==> config.mk <==
export PLATFORM = asap7
export DESIGN_NAME = lms_adapt_filt_ntap
export DESIGN_NICKNAME = d
export VERILOG_FILES = /design/src/rtl/lms_adapt_filt_ntap.sv
export SDC_FILE = /design/constraint.sdc
export NUM_CORES = 1
export LEC_CHECK = 0
export BUFFER_PORTS_ARGS = -buffer_cell BUFx2_ASAP7_75t_R
export CAP_MARGIN = 15
export CORE_AREA = 2.5 2.5 27.3 21.3
export CORNER = TC
export CTS_BUF_LIST = BUFx8_ASAP7_75t_R
export CTS_CLUSTER_SIZE = 14
export DETAILED_ROUTE_END_ITERATION = 8
export DIE_AREA = 0 0 29.8 23.8
export GPL_TIMING_DRIVEN = 0
export PLACE_DENSITY = 0.68
export SYNTH_ARGS = -nofsm -noshare
export SYNTH_HDL_FRONTEND = slang
export SYNTH_SLANG_ARGS = --single-unit
export TNS_END_PERCENT = 20
==> constraint.sdc <==
# times in ps, capacitances in fF
create_clock -name clk -period 1665 [get_ports clk]
set_input_delay 0 -clock clk [delete_from_list [all_inputs] [get_ports clk]]
set_output_delay 0 -clock clk [all_outputs]
set_load 0.5 [all_outputs]
==> src/rtl/lms_adapt_filt_ntap.sv <==
`default_nettype none
// ============================================================================
// Module      : lms_adapt_filt_ntap
// Description : N-tap LMS adaptive FIR filter. One multiplier is time-shared
//               between the filter MAC and the coefficient update, so samples
//               are taken through a valid/ready handshake.
// Revision    : 1.0 - initial release
// ----------------------------------------------------------------------------
// Ports
//   clk           in   rising-edge clock
//   rst           in   synchronous active-high reset
//   in_valid      in   xin/din valid
//   in_ready      out  block can accept a sample (IDLE and not in reset)
//   xin           in   XW-bit signed input sample
//   din           in   DW-bit signed desired sample
//   adapt_en      in   latched at acceptance; 0 freezes weights for that sample
//   coef_wr_en    in   coefficient preload strobe (IDLE only, no coincident accept)
//   coef_wr_addr  in   tap index for preload
//   coef_wr_data  in   WW-bit signed Q1.(WW-1) coefficient
//   out_valid     out  one-cycle pulse, filt_out/errr valid
//   filt_out      out  DW-bit signed filter output y
//   errr          out  DW-bit signed error e = d - y
// Configuration macro
//   LMS_SIGN_ERR_EN : when defined, weights adapt with the sign of the error
//                     (multiplier-free update); otherwise standard LMS.
// ============================================================================
module lms_adapt_filt_ntap #(
  parameter int TAPS     = 4,
  parameter int XW       = 8,
  parameter int DW       = 10,
  parameter int WW       = 16,
  parameter int MU_SHIFT = 8
) (
  input  logic                      clk,
  input  logic                      rst,
  input  logic                      in_valid,
  output logic                      in_ready,
  input  logic signed [XW-1:0]      xin,
  input  logic signed [DW-1:0]      din,
  input  logic                      adapt_en,
  input  logic                      coef_wr_en,
  input  logic [$clog2(TAPS)-1:0]   coef_wr_addr,
  input  logic signed [WW-1:0]      coef_wr_data,
  output logic                      out_valid,
  output logic signed [DW-1:0]      filt_out,
  output logic signed [DW-1:0]      errr
);

  localparam int IW = $clog2(TAPS);
  localparam int AW = XW + WW + IW;           // accumulator, cannot overflow
  localparam int MW = (WW > DW) ? WW : DW;    // shared multiplier A operand
  localparam int PW = MW + XW;                // shared multiplier product
  localparam int SW = PW + 1;                 // coefficient update sum

  localparam logic [1:0] S_IDLE   = 2'd0;
  localparam logic [1:0] S_MAC    = 2'd1;
  localparam logic [1:0] S_OUT    = 2'd2;
  localparam logic [1:0] S_UPDATE = 2'd3;

  localparam logic [IW-1:0] IDX_LAST = IW'(TAPS - 1);
  localparam logic [IW:0]   TAPS_C   = (IW + 1)'(TAPS);

  localparam logic signed [AW-1:0] Y_MAX = {{(AW-DW+1){1'b0}}, {(DW-1){1'b1}}};
  localparam logic signed [AW-1:0] Y_MIN = {{(AW-DW+1){1'b1}}, {(DW-1){1'b0}}};
  localparam logic signed [DW-1:0] E_MAX = {1'b0, {(DW-1){1'b1}}};
  localparam logic signed [DW-1:0] E_MIN = {1'b1, {(DW-1){1'b0}}};
  localparam logic signed [SW-1:0] W_MAX = {{(SW-WW+1){1'b0}}, {(WW-1){1'b1}}};
  localparam logic signed [SW-1:0] W_MIN = {{(SW-WW+1){1'b1}}, {(WW-1){1'b0}}};

  logic [1:0]              state_q, state_d;
  logic signed [XW-1:0]    x_q [TAPS];
  logic signed [XW-1:0]    x_d [TAPS];
  logic signed [WW-1:0]    h_q [TAPS];
  logic signed [WW-1:0]    h_d [TAPS];
  logic signed [AW-1:0]    acc_q, acc_d;
  logic [IW-1:0]           idx_q, idx_d;
  logic signed [DW-1:0]    din_q, din_d;
  logic                    adapt_q, adapt_d;
  logic signed [DW-1:0]    filt_out_q, filt_out_d;
  logic signed [DW-1:0]    errr_q, errr_d;
  logic                    out_valid_q, out_valid_d;

  logic                    accept;
  logic signed [MW-1:0]    mul_a;
  logic signed [XW-1:0]    mul_b;
  logic signed [PW-1:0]    mul_p;
  logic signed [AW-1:0]    y_full;
  logic signed [DW-1:0]    y_sat;
  logic signed [DW:0]      e_diff;
  logic signed [DW-1:0]    e_sat;
  logic signed [SW-1:0]    step;
  logic signed [SW-1:0]    upd_sum;
  logic signed [WW-1:0]    h_new;
`ifdef LMS_SIGN_ERR_EN
  logic signed [WW:0]      x_aligned;
`endif

  // --------------------------------------------------------------------------
  // State and datapath registers
  // --------------------------------------------------------------------------
  always_ff @(posedge clk) begin
    if (rst) begin
      state_q     <= S_IDLE;
      x_q         <= '{default: '0};
      h_q         <= '{default: '0};
      acc_q       <= '0;
      idx_q       <= '0;
      din_q       <= '0;
      adapt_q     <= 1'b0;
      filt_out_q  <= '0;
      errr_q      <= '0;
      out_valid_q <= 1'b0;
    end else begin
      state_q     <= state_d;
      x_q         <= x_d;
      h_q         <= h_d;
      acc_q       <= acc_d;
      idx_q       <= idx_d;
      din_q       <= din_d;
      adapt_q     <= adapt_d;
      filt_out_q  <= filt_out_d;
      errr_q      <= errr_d;
      out_valid_q <= out_valid_d;
    end
  end

  // --------------------------------------------------------------------------
  // Next-state logic
  // --------------------------------------------------------------------------
  always_comb begin
    state_d = state_q;
    case (state_q)
      S_IDLE:   if (accept) state_d = S_MAC;
      S_MAC:    if (idx_q == IDX_LAST) state_d = S_OUT;
      S_OUT:    state_d = adapt_q ? S_UPDATE : S_IDLE;
      S_UPDATE: if (idx_q == IDX_LAST) state_d = S_IDLE;
      default:  state_d = S_IDLE;
    endcase
  end

  // --------------------------------------------------------------------------
  // Datapath and outputs
  // --------------------------------------------------------------------------
  always_comb begin
    in_ready  = (state_q == S_IDLE) && !rst;
    accept    = in_valid && in_ready;
    out_valid = out_valid_q;
    filt_out  = filt_out_q;
    errr      = errr_q;

    // Shared multiplier: h*x while filtering, e*x while adapting.
    mul_b = x_q[idx_q];
`ifdef LMS_SIGN_ERR_EN
    mul_a = MW'(h_q[idx_q]);
`else
    mul_a = (state_q == S_UPDATE) ? MW'(errr_q) : MW'(h_q[idx_q]);
`endif
    mul_p = PW'(mul_a) * PW'(mul_b);

    // Output: floor-shift back to sample scale, then clamp.
    y_full = acc_q >>> (WW - 1);
    if (y_full > Y_MAX)      y_sat = Y_MAX[DW-1:0];
    else if (y_full < Y_MIN) y_sat = Y_MIN[DW-1:0];
    else                     y_sat = y_full[DW-1:0];

    // One guard bit is enough for d - y; overflow shows as top bits differing.
    e_diff = (DW + 1)'(din_q) - (DW + 1)'(y_sat);
    if (e_diff[DW] != e_diff[DW-1]) e_sat = e_diff[DW] ? E_MIN : E_MAX;
    else                            e_sat = e_diff[DW-1:0];

    // Coefficient update step for tap idx_q, based on the registered error.
`ifdef LMS_SIGN_ERR_EN
    x_aligned = (WW + 1)'(x_q[idx_q]) <<< (WW - XW);
    if (errr_q == '0)   step = '0;
    else if (errr_q[DW-1]) step = (-SW'(x_aligned)) >>> MU_SHIFT;
    else                step = SW'(x_aligned) >>> MU_SHIFT;
`else
    step = SW'(mul_p) >>> MU_SHIFT;
`endif
    upd_sum = SW'(h_q[idx_q]) + step;
    if (upd_sum > W_MAX)      h_new = W_MAX[WW-1:0];
    else if (upd_sum < W_MIN) h_new = W_MIN[WW-1:0];
    else                      h_new = upd_sum[WW-1:0];

    x_d         = x_q;
    h_d         = h_q;
    acc_d       = acc_q;
    idx_d       = idx_q;
    din_d       = din_q;
    adapt_d     = adapt_q;
    filt_out_d  = filt_out_q;
    errr_d      = errr_q;
    out_valid_d = 1'b0;

    case (state_q)
      S_IDLE: begin
        if (accept) begin
          x_d[0] = xin;
          for (int k = 1; k < TAPS; k++) x_d[k] = x_q[k-1];
          din_d   = din;
          adapt_d = adapt_en;
          acc_d   = '0;
          idx_d   = '0;
        end else if (coef_wr_en && ({1'b0, coef_wr_addr} < TAPS_C)) begin
          // A write colliding with an acceptance is dropped (else branch).
          h_d[coef_wr_addr] = coef_wr_data;
        end
      end
      S_MAC: begin
        acc_d = acc_q + AW'(mul_p);
        idx_d = (idx_q == IDX_LAST) ? '0 : idx_q + IW'(1);
      end
      S_OUT: begin
        filt_out_d  = y_sat;
        errr_d      = e_sat;
        out_valid_d = 1'b1;
        idx_d       = '0;
      end
      S_UPDATE: begin
        h_d[idx_q] = h_new;
        idx_d      = (idx_q == IDX_LAST) ? '0 : idx_q + IW'(1);
      end
      default: ;
    endcase
  end

endmodule
`default_nettype wire

# ---- Yosys cells after proc, flatten, opt, wreduce, memory -nomap -nowiden
# Cells that the tools add are included.
dict set report word_totals {
  register_bits 158
  input_bits 41
  wordCells 87
  output_inout_bits 22
}
dict set report op_classes {
  n_lt_le_gt_ge 8
  addsub 4
  n_mux 33
  bitwise_logic 2
  reduce_logical 13
  n_eq_ne 10
  n_mul 1
}
# op count
set op_table {}
lappend op_table {{64-bit bitwise mux} 2}
lappend op_table {{64-bit two-way mux} 2}
lappend op_table {{64-bit one-hot mux with 2 select lines} 1}
lappend op_table {{16-bit two-way mux} 7}
lappend op_table {{16-bit demux with 2-bit select} 2}
lappend op_table {{26-bit one-hot mux with 2 select lines} 1}
lappend op_table {{10-bit two-way mux} 4}
lappend op_table {{16-bit binary-select mux with 2-bit select} 1}
lappend op_table {{26-bit by 24-bit adder with 26-bit output} 1}
lappend op_table {{26-bit two-way mux} 1}
lappend op_table {{16-bit by 8-bit multiplier with 24-bit output} 1}
lappend op_table {{16-bit by 16-bit adder with 17-bit output} 1}
lappend op_table {{17-bit by 16-bit greater-than comparator with 1-bit output (second input constant)} 1}
lappend op_table {{17-bit by 16-bit less-than comparator with 1-bit output (second input constant)} 1}
lappend op_table {{8-bit binary-select mux with 2-bit select} 1}
lappend op_table {{8-bit two-way mux} 2}
lappend op_table {{2-bit two-way mux} 6}
lappend op_table {{11-bit by 10-bit greater-than comparator with 1-bit output (second input constant)} 1}
lappend op_table {{11-bit by 10-bit less-than comparator with 1-bit output (second input constant)} 1}
lappend op_table {{10-bit by 10-bit subtractor with 11-bit output} 1}
lappend op_table {{2-bit != test (second input constant)} 5}
lappend op_table {{2-bit one-hot mux with 4 select lines} 1}
lappend op_table {{2-bit == test (second input constant)} 3}
lappend op_table {{3-bit greater-or-equal comparator (second input constant)} 2}
lappend op_table {{14 further kinds} 22}

# ---- Longest topological paths before layout
# Gate-level depths: netlist (run 1).
dict set report logic_depth {
  word_depth 12
  mapped_depth 43
  depth_no_buf 34
}

# ---- Worst setup path after synthesis (run 1)
# OpenSTA, ideal clock, no wires.
dict set report synth_timing {
  path_kind {register to register}
  from {register idx_q[0]}
  to {register h_q[50] (netlist name)}
  required_ps 1659.6
  setup_time_ps 5.4
  path_buffers 10
  arrival_time_ps 1514.7
  stages_incl_launch_ff 44
  setup_slack_ps 144.9
  synth_period_minus_slack_ps 1520.1
  path_cell_list {DFFHQNx1 BUFx3 BUFx3 BUFx2 BUFx2 BUFx2 BUFx2 BUFx2 BUFx2 NOR2x1 AO21x1 AO21x1 OA21x2 BUFx2 AND2x2 FAx1 INVx1 FAx1 [8 not listed] XNOR2x2 FAx1 FAx1 MAJx2 MAJx2 OA221x2 OA33x2 OA221x2 AO211x2 OA211x2 OA22x2 FAx1 BUFx2 NAND2x1 AO21x1 OAI22x1 AO21x1 AND2x2}
}
dict set report synth_between {
  elab_chain_cells 12
  elab_cells_between_ends 21
  cone_classes {1 x add/sub; 1 x mul; 4 x order compare; 13 x mux; 1 x bitwise; 1 x reduce/logical}
}
# element line_no
set synth_lines {}
lappend synth_lines {{from (decl)} 76} ;# logic [IW-1:0] idx_q, idx_d;
lappend synth_lines {{from (signal assigned)} 118} ;# idx_q <= idx_d;
lappend synth_lines {{2-bit inverter with 3-bit output (implied by the code) *} n/a}
lappend synth_lines {{16-bit binary-select mux with 2-bit select} {156, 180}}
lappend synth_lines {{16-bit two-way mux (implied by the code) (2 in a row)} {156, 180}}
lappend synth_lines {{16-bit two-way mux} 156} ;# mul_a = (state_q == S_UPDATE) ? MW'(errr_q) : MW'(h_q[idx_q]);
lappend synth_lines {{16-bit by 8-bit multiplier with 24-bit output} 158} ;# mul_p = PW'(mul_a) * PW'(mul_b);
lappend synth_lines {{16-bit by 16-bit adder with 17-bit output} 180} ;# upd_sum = SW'(h_q[idx_q]) + step;
lappend synth_lines {{17-bit by 16-bit less-than comparator with 1-bit output} 182} ;# else if (upd_sum < W_MIN) h_new = W_MIN[WW-1:0];
lappend synth_lines {{16-bit two-way mux} 182}
lappend synth_lines {{16-bit two-way mux} 181} ;# if (upd_sum > W_MAX) h_new = W_MAX[WW-1:0];
lappend synth_lines {{64-bit bitwise mux *} 220} ;# h_d[idx_q] = h_new;
lappend synth_lines {{64-bit one-hot mux with 2 select lines *} 195} ;# case (state_q)
lappend synth_lines {{to (signal assigned)} 105} ;# h_q <= '{default: '0};
lappend synth_lines {{to (signal assigned)} 116} ;# h_q <= h_d;
lappend synth_lines {{to (decl)} 73} ;# logic signed [WW-1:0] h_q [TAPS];
# Every way passes the cells marked *; elsewhere a longest branch is shown, timed or not. The select of a mux whose other input is x is not followed.
# A chain may end at the register's enable or synchronous reset.

# ---- Final worst setup path (run 1)
dict set report layout_timing {
  from {register idx_q[0]}
  to {register h_q[55] (netlist name)}
}
# The elaborated chain is that of the path after synthesis.

==> run summary, run 1 <==
- most common library cells after synthesis: INVx1 (264), NAND2x1 (177), DFFHQNx1 (158), AND2x2 (132), BUFx2 (122)
- category of the critical setup timing path: reg -> reg
- critical path data required time: 1722 ps
- overall global routing resource usage: 0.0999
- count of pins over their slew limit: 0
- Final min period: 1612 ps
- iteration-0 DRC count of the detailed router: 507
- wire length of the first global-routing pass: 9010 µm
- FFs w/ async S/R, synth: 0
- arrival time reported for the critical path endpoint: 1668 ps
- type of origin of the critical path: flip-flop
- area used by multi-input combinational logic: 159 µm²
- DRC: 0
- clk slew on worst S/H paths: 22 ps
- weighted congestion at the end of routability-driven global placement: 0.618
- Fmax achieved: 620 MHz
- residual overflow from global routing: 0
- reg2reg setup slack: 53 ps
- pin slew with the least headroom to its limit: 170 ps
- post-synth top area cell: DFFHQNx1
- dpl hpwl: 4660 µm
- Most used DFF post-synth: DFFHQNx1
- most frequently used cell type in the post-synthesis netlist: INVx1
- layout overhead on the synthesized area: 10.4%
- worst slack on hold paths: 3.26 ps
- sequential share of the synthesized area: 0.202
- largest net degree at the start of global routing: 19
- total standard cell area after synthesis: 228 µm²
- number of buffers inserted during clock tree synthesis: 17
- share of the cycle needed by the critical path after routing: 0.968
- insertion delay of the later-clocked pin in the worst-skew pair: 74 ps
- clock buffer depth: 2
- gate count after technology mapping: 1908
- Die Ht: 23.8 µm
- synthesized area divided by synthesized cell count: 0.119 µm²
- yosys warns: 1
- Setup Viol. Count Final: 0
- Critical Path Fanout Max: 19
- Net Count, Synth: 2054
- cell with the biggest individual delay on the critical path: DFFHQNx2
- Net count, final: 2256
- status: complete, no violations
- number of iterations in the first detailed-routing pass: 4
- clock skew: 10.6 ps
- die width: 29.8 µm
- fraction of synthesized cell area taken by the top area cell type: 0.202
- register area: 46.1 µm²
- library cell used as clock root buffer: BUFx8
- worst hold path class: in -> reg
- vias in the first global route: 16200
- final wirelength: 6010 µm
- Most common cell on crit path: FAx1
- number of vias per cell after detailed routing: 8.08
- number of storage elements in the synthesis netlist: 158
- initial cell density of the core: 0.501
- share of cells above drive strength 1: 0.441
- CP Capture Type: flip-flop
- number of clock sinks: 158
- via total after detailed routing: 18200
- Placement Rows: 68
- PD cells: 2360 nW/µm²
- I/O Buffers: 60
- synth unique cells: 50
- number of ports placed on the die boundary: 63
- area inside the core boundary: 454 µm²
- Leakage: 235 nW
- average wire length per cell after detail routing: 2.66 µm
- H-tree depth: 4
- setup repair after global routing missed its margin: false
- leading cell types by total area after synthesis: DFFHQNx1 (20%), FAx1 (9.4%), XNOR2x2 (7.1%)
- Post-Route Utilization: 0.553
- CP peak stage delay: 73 ps
- Max Cap Violations: 0
- worst max-slew margin expressed relative to the limit: 0.470
- number of filler instances in the final layout: 2385
- overall die area: 709 µm²
- antenna diode count: 0
- dpl cells: 2104
- count of placed standard cells in the final layout, fillers left out: 2259
- worst vdd ir: 0.000804 V
- number of routed nets with antenna violations: 0
- number of endpoints with negative hold slack in the final report: 0
- TritonCTS clock tree: built
## through the flow
| step | TNS, ps | instance area [µm²] | setup slack [ps] | power [W] |
|---|---|---|---|---|
| 2_1_floorplan | 0 | 228 | 145 | 0.000443 |
| 3_3_place_gp | 0 | 236 | 3.90 | 0.000482 |
| 3_5_place_dp | -26.7 | 236 | -8.76 | 0.000485 |
| 4_1_cts | 0 | 251 | 6.88 | 0.000585 |
| 5_1_grt | 0 | 251 | 1.63 | 0.000609 |
| 6_report | 0 | 251 | 53.2 | 0.000593 |
## worst max-delay path, delay by kind of cell, from the launching register on
kind	cells	cell delay, ps
simple gates	3	76
compound gates	12	399
fa+ha+maj	12	452
buf+inv	14	485
xor+xnor	2	83
flops	1	73
## sequential cells by signal, indices dropped and copies added, names as in the netlist
signal and count:
state_q 2, acc_q 26, errr 10, idx_q 2, filt_out 10, din_q 10
adapt_q 1, h_q 64, x_q 32, out_valid 1
## final timing paths
check | start | end | cells after the start
worst min-delay path | coef_wr_data[12] | h_q[28] | 5
worst max-delay path | idx_q[0] | h_q[55] | 43
worst max register to register | idx_q[0] | h_q[55] | 43
worst min register to register | h_q[38] | h_q[38] | 3
## layer usage
layer	routed length, µm	track usage	vias up
M2	2260	0.241	10100
M6	2	0	2
M1	-	-	6570
M4	835	0.0318	141
M3	2770	0.193	1381
M7	0	0	-
M5	141	0.0187	4
## what timing repair did
| action | in CTS | in global routing |
|---|---|---|
| resized for setup | 1 | 1 |
| setup buffers | 2 | 4 |
| hold endpoints to repair | 86 | 2 |
| endpoints found under the setup margin | 22 | 56 |
| pin swaps | 2 | 1 |
| hold buffers | 116 | 2 |
## cells by family (layout without fill, tap and decap cells)
group | count (synthesis) | after routing | synth area share
buffers and inverters | 400 | 615 | 0.0971
adders and majority gates | 155 | 155 | 0.123
AOI/OAI and AO/OA | 462 | 462 | 0.249
DFF | 158 | 158 | 0.202
and+or+nand+nor | 614 | 614 | 0.244
xor gates and xnor gates | 119 | 119 | 0.0840
## power breakdown
group	internal [W]	switching, W
Clock	0.0000422	0.0000561
Combinational	0.000165	0.000201
Sequential	0.000122	0.00000588
## cell type report
cell class	instances	share of cell area
tap	136	0.0158
timing repair buffer	184	0.0538
clock buffer	17	0.0118
inverter	266	0.0465
sequential	158	0.184
clock inverter	15	0.0127
multi-input combinational	1350	0.635
buffer	133	0.0412
## layout by cell type (no fill, tap or decap), types with 20 or more instances in the layout
| cell type | Yosys | layout |
|---|---|---|
| NOR2x1 | 110 | 110 |
| OAI21x1 | 38 | 38 |
| INVx1 | 264 | 264 |
| OR3x1 | 40 | 40 |
| NAND2x1 | 177 | 177 |
| MAJx2 | 50 | 50 |
| XNOR2x2 | 101 | 101 |
| DFFHQNx1 | 158 | 157 |
| OA211x2 | 95 | 95 |
| AOI21x1 | 20 | 20 |
| OA222x2 | 32 | 32 |
| AND2x2 | 132 | 132 |
| AND3x1 | 52 | 52 |
| OA21x2 | 72 | 72 |
| FAx1 | 105 | 105 |
| OR2x2 | 48 | 48 |
| BUFx2 | 122 | 298 |
| AO21x1 | 96 | 96 |
| AND4x1 | 26 | 26 |
Note: power is estimated with default switching activity, not from simulation.
==> inputs of run 2 (changes only) <==
--- a/config.mk
+++ b/config.mk
@@ -9,7 +9,6 @@
 export CAP_MARGIN = 15
 export CORE_AREA = 2.5 2.5 27.3 21.3
 export CORNER = TC
-export CTS_BUF_LIST = BUFx8_ASAP7_75t_R
 export CTS_CLUSTER_SIZE = 14
 export DETAILED_ROUTE_END_ITERATION = 8
 export DIE_AREA = 0 0 29.8 23.8
==> run 2 against run 1 <==
- sequential cell count stayed put
- clock-buffer cell count is 1 higher
- sequential share of layout area is 0.38 points lower
- via count is 1.6% higher
- sequential power hardly changed
- cell area is 2.1% higher
- clock skew is 0.96 ps higher
- global-route usage is 0.082 points higher
- total power is 8.1% higher
==> run summary, run 2 (synthesis results as in run 1) <==
- CP Capture Type: flip-flop
- setup repair after global routing missed its margin: false
- routing usage on M3: 0.196, +0.00288
- worst hold path class: in -> reg
- TritonCTS clock tree: built
- iteration-0 DRC count of the detailed router: 525, +3.6%
- residual overflow from global routing: 0, unchanged
- count of pins over their slew limit: 0, unchanged
- number of routed nets with antenna violations: 0, unchanged
- routing usage on M4: 0.0297, -0.00210
- H-tree depth: 4, unchanged
- initial cell density of the core: 0.501, unchanged
- clock buffer depth: 2, unchanged
- average wire length per cell after detail routing: 2.64 µm, -0.79%
- number of clock sinks: 158, unchanged
- via total after detailed routing: 18500, +1.6%
- share of the cycle needed by the critical path after routing: 0.958, -0.0104
- power dissipated by switching net loads: 0.000271 W, +2.9%
- dpl hpwl: 4660 µm, unchanged
- category of the critical setup timing path: reg -> reg
- Final min period: 1595 ps, -17.3 ps
- post-route standard cell area excluding fillers: 256 µm², +2.1%
- Setup Viol. Count Final: 0, unchanged
- proportion of total power due to net switching: 0.423, -0.0213
- top library cells by usage in the layout, fill and taps aside: BUFx2 (336), INVx1 (264), NAND2x1 (177), DFFHQNx1 (157), AND2x2 (132)
- GR Layer Usage M2: 0.244, +0.00271
- arrival time reported for the critical path endpoint: 1671 ps, +3 ps
- overall global routing resource usage: 0.101, +0.000820
- CP peak stage delay: 71 ps, -2 ps
- status: complete, no violations
- most common cell after layout, fill and taps aside: BUFx2
- sequential power share: 0.202, -0.015
- busiest layer in global routing: M2
- I/O Buffers: 60, unchanged
- Critical Path Fanout Max: 19, unchanged
- count of placed standard cells in the final layout, fillers left out: 2296, +1.6%
- Max Cap Violations: 0, unchanged
- number of ports placed on the die boundary: 63, unchanged
- Routed M4 length: 804 µm, -3.7%
- max FFs per register: 64, unchanged
- share of cells above drive strength 1: 0.450, +0.00958
- worst max-slew margin expressed relative to the limit: 0.476, +0.00647
- Worst path top cell family by delay: buffers and inverters
- vias in the first global route: 16400, +1.2%
- Placement Rows: 68, unchanged
- wire length of the first global-routing pass: 9080 µm, +0.83%
- Fmax achieved: 627 MHz, +1.1%
- clk slew on worst S/H paths: 16 ps, -6 ps
- Net count, final: 2293, +1.6%
- Most common cell on crit path: FAx1
- library cell used as clock root buffer: BUFx8
- clock group share of total power: 0.226, +0.060
- insertion delay of the later-clocked pin in the worst-skew pair: 85 ps, +12 ps
- dpl cells: 2104, unchanged
- amount of wire on M3 after detailed routing: 2800 µm, +1.2%
- Leakage: 243 nW, +3.3%
- clock skew: 11.6 ps, +0.956 ps
- internal power summed over all cells: 0.000370 W, +12%
- register ranked first by flip-flop count: h_q
- weighted congestion at the end of routability-driven global placement: 0.618, unchanged
- largest net degree at the start of global routing: 19, unchanged
- placed inst area: 236 µm², unchanged
- die width: 29.8 µm, unchanged
- type of origin of the critical path: flip-flop
- critical path data required time: 1742 ps, +20 ps
- number of iterations in the first detailed-routing pass: 4, unchanged
- worst vdd ir: 0.00111 V, +38%
- final wirelength: 6060 µm, +0.83%
- pin slew with the least headroom to its limit: 168 ps, -2.07 ps
- Die Ht: 23.8 µm, unchanged
- layout overhead on the synthesized area: 12.7%
- number of vias per cell after detailed routing: 8.07, about the same
- DRC: 0, unchanged
- WP buf/inv: 13, -1
- M2 wire length: 2300 µm, +1.8%
- number of buffers inserted during clock tree synthesis: 17, unchanged
- overall power after layout: 0.000641 W, +8.1%
- largest registers: h_q x64, x_q x32, acc_q x26
- overall die area: 709 µm², unchanged
- area inside the core boundary: 454 µm², unchanged
- antenna diode count: 0, unchanged
- cell with the biggest individual delay on the critical path: DFFHQNx2
- combinational share of power: 0.572, -0.046
- number of endpoints with negative hold slack in the final report: 0, unchanged
- Post-Route Utilization: 0.565, +0.0118
- PD cells: 2500 nW/µm², +5.9%
[run 2: path summary, 6_finish.rpt]
kind	from	to	slack, ps	cells past startpoint
worst max-delay path	idx_q[0]	h_q[50]	70	43
worst max register to register	idx_q[0]	h_q[50]	70	43
worst min-delay path	coef_wr_data[0]	h_q[48]	4	5
worst min register to register	acc_q[4]	acc_q[4]	71	2
[run 2: final cells by class]
class                           instances  area (µm²)
Buffer                                133        10.4
Inverter                              266        11.7
Clock inverter                         14        3.09
Tap cell                              136        3.97
Multi-Input combinational cell       1350         159
Sequential cell                       158        46.1
Timing Repair Buffer                  221        16.2
Clock buffer                           18        5.74
Fill cell                            2367         198
[run 2: metal layers]
layer	vias to the layer above	share of wire
M3	1378	0.46
M6	0	0
M5	0	0.025
M7	-	0
M1	6643	-
M4	164	0.13
M2	10300	0.38
[run 2: tightest hold or removal path, stage by stage]
cell and delay [ps]:
BUFx2 15, BUFx2 18, BUFx2 20, AO32x1 23
OA21x2 23
[run 2: power by group through the flow]
stage | Clock [W] | Sequential, W | Combinational, W
global route | 0.000148 | 0.000130 | 0.000379
global placement | 0 | 0.000133 | 0.000349
finish | 0.000145 | 0.000129 | 0.000367
floorplan | 0 | 0.000132 | 0.000311
CTS | 0.000144 | 0.000129 | 0.000361
detailed placement | 0 | 0.000133 | 0.000352
[run 2: per-stage QoR]
step	hold WS, ps	TNS, ps	setup slack, ps
after floorplan	8.20	0	145
after global placement	24.9	0	3.90
after detailed placement	25.1	-26.7	-8.76
after CTS	0.265	0	22.1
after global routing	1.62	0	16.8
final	4.07	0	70.5
[run 2: repair_timing]
item                                    CTS  global route
endpoints found under the hold margin    86             1
setup buffers                             3             2
pin swaps                                 2             1
endpoints found under the setup margin   30            45
hold buffers                            155             1
resized for setup                         1             1
==> inputs of run 3 (changes only) <==
--- a/config.mk
+++ b/config.mk
@@ -5,13 +5,14 @@
 export SDC_FILE = /design/constraint.sdc
 export NUM_CORES = 1
 export LEC_CHECK = 0
+export ABC_AREA = 1
 export BUFFER_PORTS_ARGS = -buffer_cell BUFx2_ASAP7_75t_R
 export CAP_MARGIN = 15
-export CORE_AREA = 2.5 2.5 27.3 21.3
+export CORE_AREA = 2.5 2.5 27.1 21.2
 export CORNER = TC
 export CTS_CLUSTER_SIZE = 14
 export DETAILED_ROUTE_END_ITERATION = 8
-export DIE_AREA = 0 0 29.8 23.8
+export DIE_AREA = 0 0 29.6 23.7
 export GPL_TIMING_DRIVEN = 0
 export PLACE_DENSITY = 0.68
 export SYNTH_ARGS = -nofsm -noshare
==> run 3 against run 2 <==
- global-route usage fell by 0.31 points
- synthesized cell count rose by 6.1%
- setup slack improved by 110 ps
- non-clock buffer count fell by 70
- critical path type unchanged
- highest routed layer is now M6
- clock-buffer cell count rose by 6
- via count fell by 5.0%
- sequential cell count did not move
- first-iteration DRC count fell by 35%
- critical path depth rose by 1
- register-to-register slack improved by 110 ps
==> run summary, run 3 <==
- status: complete, no violations
- number of clock sinks: 158, unchanged
- Placement Rows: 68, unchanged
- worst max-slew margin expressed relative to the limit: 0.585, +0.109
- iteration-0 DRC count of the detailed router: 340, -35%
- pin slew with the least headroom to its limit: 133 ps, -35.0 ps
- synthesized area divided by synthesized cell count: 0.111 µm², -7.0%
- Leakage: 248 nW, +2.2%
- arrival time reported for the critical path endpoint: 1556 ps, -116 ps
- library cell used as clock root buffer: BUFx8
- PD cells: 1900 nW/µm², -24%
- largest registers: h_q x64, x_q x32, acc_q x26
- worst hold path class: in -> reg
- CP Capture Type: flip-flop
- weighted congestion at the end of routability-driven global placement: 0.600, -2.9%
- synth unique cells: 41, -18%
- clk slew on worst S/H paths: 15 ps, about the same
- largest net degree at the start of global routing: 17, -2
- yosys warns: 1, unchanged
- number of endpoints with negative hold slack in the final report: 0, unchanged
- most common library cells after synthesis: INVx1 (369), NAND2x1 (206), AO21x1 (181), AND2x2 (170), DFFHQNx1 (158)
- number of iterations in the first detailed-routing pass: 4, unchanged
- overall power after layout: 0.000476 W, -26%
- H-tree depth: 4, unchanged
- Fmax achieved: 675 MHz, +7.7%
- amount of wire on M3 after detailed routing: 2620 µm, -6.6%
- post-synth top area cell: DFFHQNx1
- residual overflow from global routing: 0, unchanged
- I/O Buffers: 62, +3.3%
- layout overhead on the synthesized area: 11.7%
- overall die area: 702 µm², -1.1%
- number of buffers inserted during clock tree synthesis: 17, unchanged
- critical path data required time: 1739 ps, -2 ps
- most frequently used cell type in the post-synthesis netlist: INVx1
- leading cell types by total area after synthesis: DFFHQNx1 (21%), FAx1 (9.5%), NAND2x1 (8.0%)
- overall global routing resource usage: 0.0976, -0.00313
- antenna diode count: 0, unchanged
- clock buffer depth: 2, unchanged
- type of origin of the critical path: flip-flop
- total negative setup slack: 0 ps, unchanged
- clock skew: 8.38 ps, -3.18 ps
- FFs w/ async S/R, synth: 0, unchanged
- gate count after technology mapping: 2025, +6.1%
- number of vias per cell after detailed routing: 7.39, -8.4%
- top library cells by usage in the layout, fill and taps aside: INVx1 (369), BUFx2 (275), NAND2x1 (206), AO21x1 (181), AND2x2 (170)
- TritonCTS clock tree: built
- DRC: 0, unchanged
- busiest layer in global routing: M2
- M2 wire length: 2210 µm, -3.6%
- setup repair after global routing missed its margin: false
- routing usage on M3: 0.187, -0.00905
- worst vdd ir: 0.000789 V, -29%
- post-route standard cell area excluding fillers: 251 µm², -2.2%
- routing usage on M4: 0.0332, +0.00349
- max FFs per register: 64, unchanged
- cell with the biggest individual delay on the critical path: FAx1
- Max Cap Violations: 0, unchanged
- wire length of the first global-routing pass: 8670 µm, -4.5%
- number of ports placed on the die boundary: 63, unchanged
- GR Layer Usage M2: 0.240, -0.00390
- Critical Path Fanout Max: 10, -9
- share of the cycle needed by the critical path after routing: 0.890, -0.0681
- CP peak stage delay: 77 ps, +6 ps
- initial cell density of the core: 0.499, -0.00235
- Net count, final: 2378, +3.7%
- fraction of synthesized cell area taken by the top area cell type: 0.205, +0.00275
- number of storage elements in the synthesis netlist: 158, unchanged
- vias in the first global route: 16100, -1.9%
- total standard cell area after synthesis: 224 µm², -1.3%
- category of the critical setup timing path: reg -> reg
- insertion delay of the later-clocked pin in the worst-skew pair: 82 ps, -3 ps
- R2R depth: 44, +2.3%
- count of cells along the worst hold path: 5, unchanged
- Net Count, Synth: 2171, +5.7%
- most common cell after layout, fill and taps aside: INVx1
- number of routed nets with antenna violations: 0, unchanged
- register ranked first by flip-flop count: h_q
- placed inst area: 233 µm², -1.2%
- via total after detailed routing: 17600, -5.0%
- Final min period: 1481 ps, -113 ps
- Routed M4 length: 755 µm, -6.1%
- Die Ht: 23.7 µm, -0.42%
- area inside the core boundary: 450 µm², -0.87%
- average wire length per cell after detail routing: 2.40 µm, -9.2%
- final wirelength: 5700 µm, -5.8%
- Setup Viol. Count Final: 0, unchanged
- dpl hpwl: 4490 µm, -3.6%
- die width: 29.6 µm, -0.67%
- count of pins over their slew limit: 0, unchanged
- sequential share of the synthesized area: 0.205, +0.00275
- Most used DFF post-synth: DFFHQNx1
- share of cells above drive strength 1: 0.321, -0.129
==> run 3: changes by cell type in the layout (fill, tap and decap cells not counted), sizes merged, moves of 26 or more <==
cell | previous run | this run
BUF | 372 | 308
AND4 | 26 | 0
NAND2 | 177 | 214
AO21 | 97 | 181
OA222 | 32 | 0
XOR2 | 16 | 77
MAJ | 50 | 4
OR2 | 48 | 22
INV | 274 | 384
OA211 | 95 | 6
XNOR2 | 103 | 9
NOR2 | 111 | 157
AOI21 | 20 | 118
AND2 | 136 | 171
==> run 3: cell families after synthesis <==
family / Yosys count / share of synthesized area
compound gates: 544 / 0.263
xor+xnor: 86 / 0.0616
fa+ha+maj: 109 / 0.0978
buf+inv: 476 / 0.110
flops: 158 / 0.205
simple gates: 652 / 0.263
==> run 3: power by group <==
part	internal, W	total, W	switching, W
logic	0.0000782	0.000201	0.000122
registers	0.000124	0.000129	0.00000434
clock network	0.0000907	0.000147	0.0000563
total	0.000293	0.000476	0.000183
==> run 3: layout make-up <==
class | instances | area [µm²]
multi-input cells | 1391 | 154
inverters | 380 | 17.0
flip-flops and latches | 158 | 46.1
well taps | 136 | 3.97
clock buffers | 24 | 6.88
fillers | 2355 | 199
clock inverters | 8 | 1.74
repair buffers | 188 | 13.7
plain buffers | 96 | 7.68
==> run 3: final timing paths <==
kind	startpoint	end	slack, ps
worst max-delay path	idx_q[1]	h_q[0]	184
worst min-delay path	coef_wr_data[11]	h_q[43]	4
worst max register to register	idx_q[1]	h_q[0]	184
worst min register to register	x_q[4]	x_q[4]	54
==> run 3: timing repair <==
| action | in CTS | in global routing |
|---|---|---|
| hold buffers | 126 | 0 |
| setup buffers | 0 | 0 |
| hold endpoints to repair | 101 | 0 |
| gates resized for setup | 0 | 0 |
==> run 3: worst max-delay path, delay by kind of cell (launching register included) <==
family                   cells  cell delay [ps]
AND/OR/NAND/NOR             13              315
adder cells (fa/ha/maj)      7              397
buffers and inverters       11              303
XOR/XNOR                     2               86
AO/OA/AOI/OAI               11              285
flip-flops                   1               73
==> run 3: layer usage <==
metal / vias to the layer above / share of wire
M1: 6612 / -
M2: 9718 / 0.39
M3: 1159 / 0.46
M4: 107 / 0.13
M5: 2 / 0.019
M6: 0 / 0.00053
M7: - / 0
==> run 3: per-stage QoR <==
| step | utilization | cells | hold slack (ps) | setup WS [ps] |
|---|---|---|---|---|
| after floorplan | - | 2025 | 8.20 | 362 |
| after global placement | 0.518 | 2223 | 24.8 | 214 |
| after detailed placement | 0.518 | 2223 | 25.1 | 199 |
| after CTS | 0.557 | 2381 | 2.16 | 193 |
| after global routing | 0.557 | 2381 | 3.67 | 127 |
| final | 0.557 | 2381 | 4.05 | 184 |
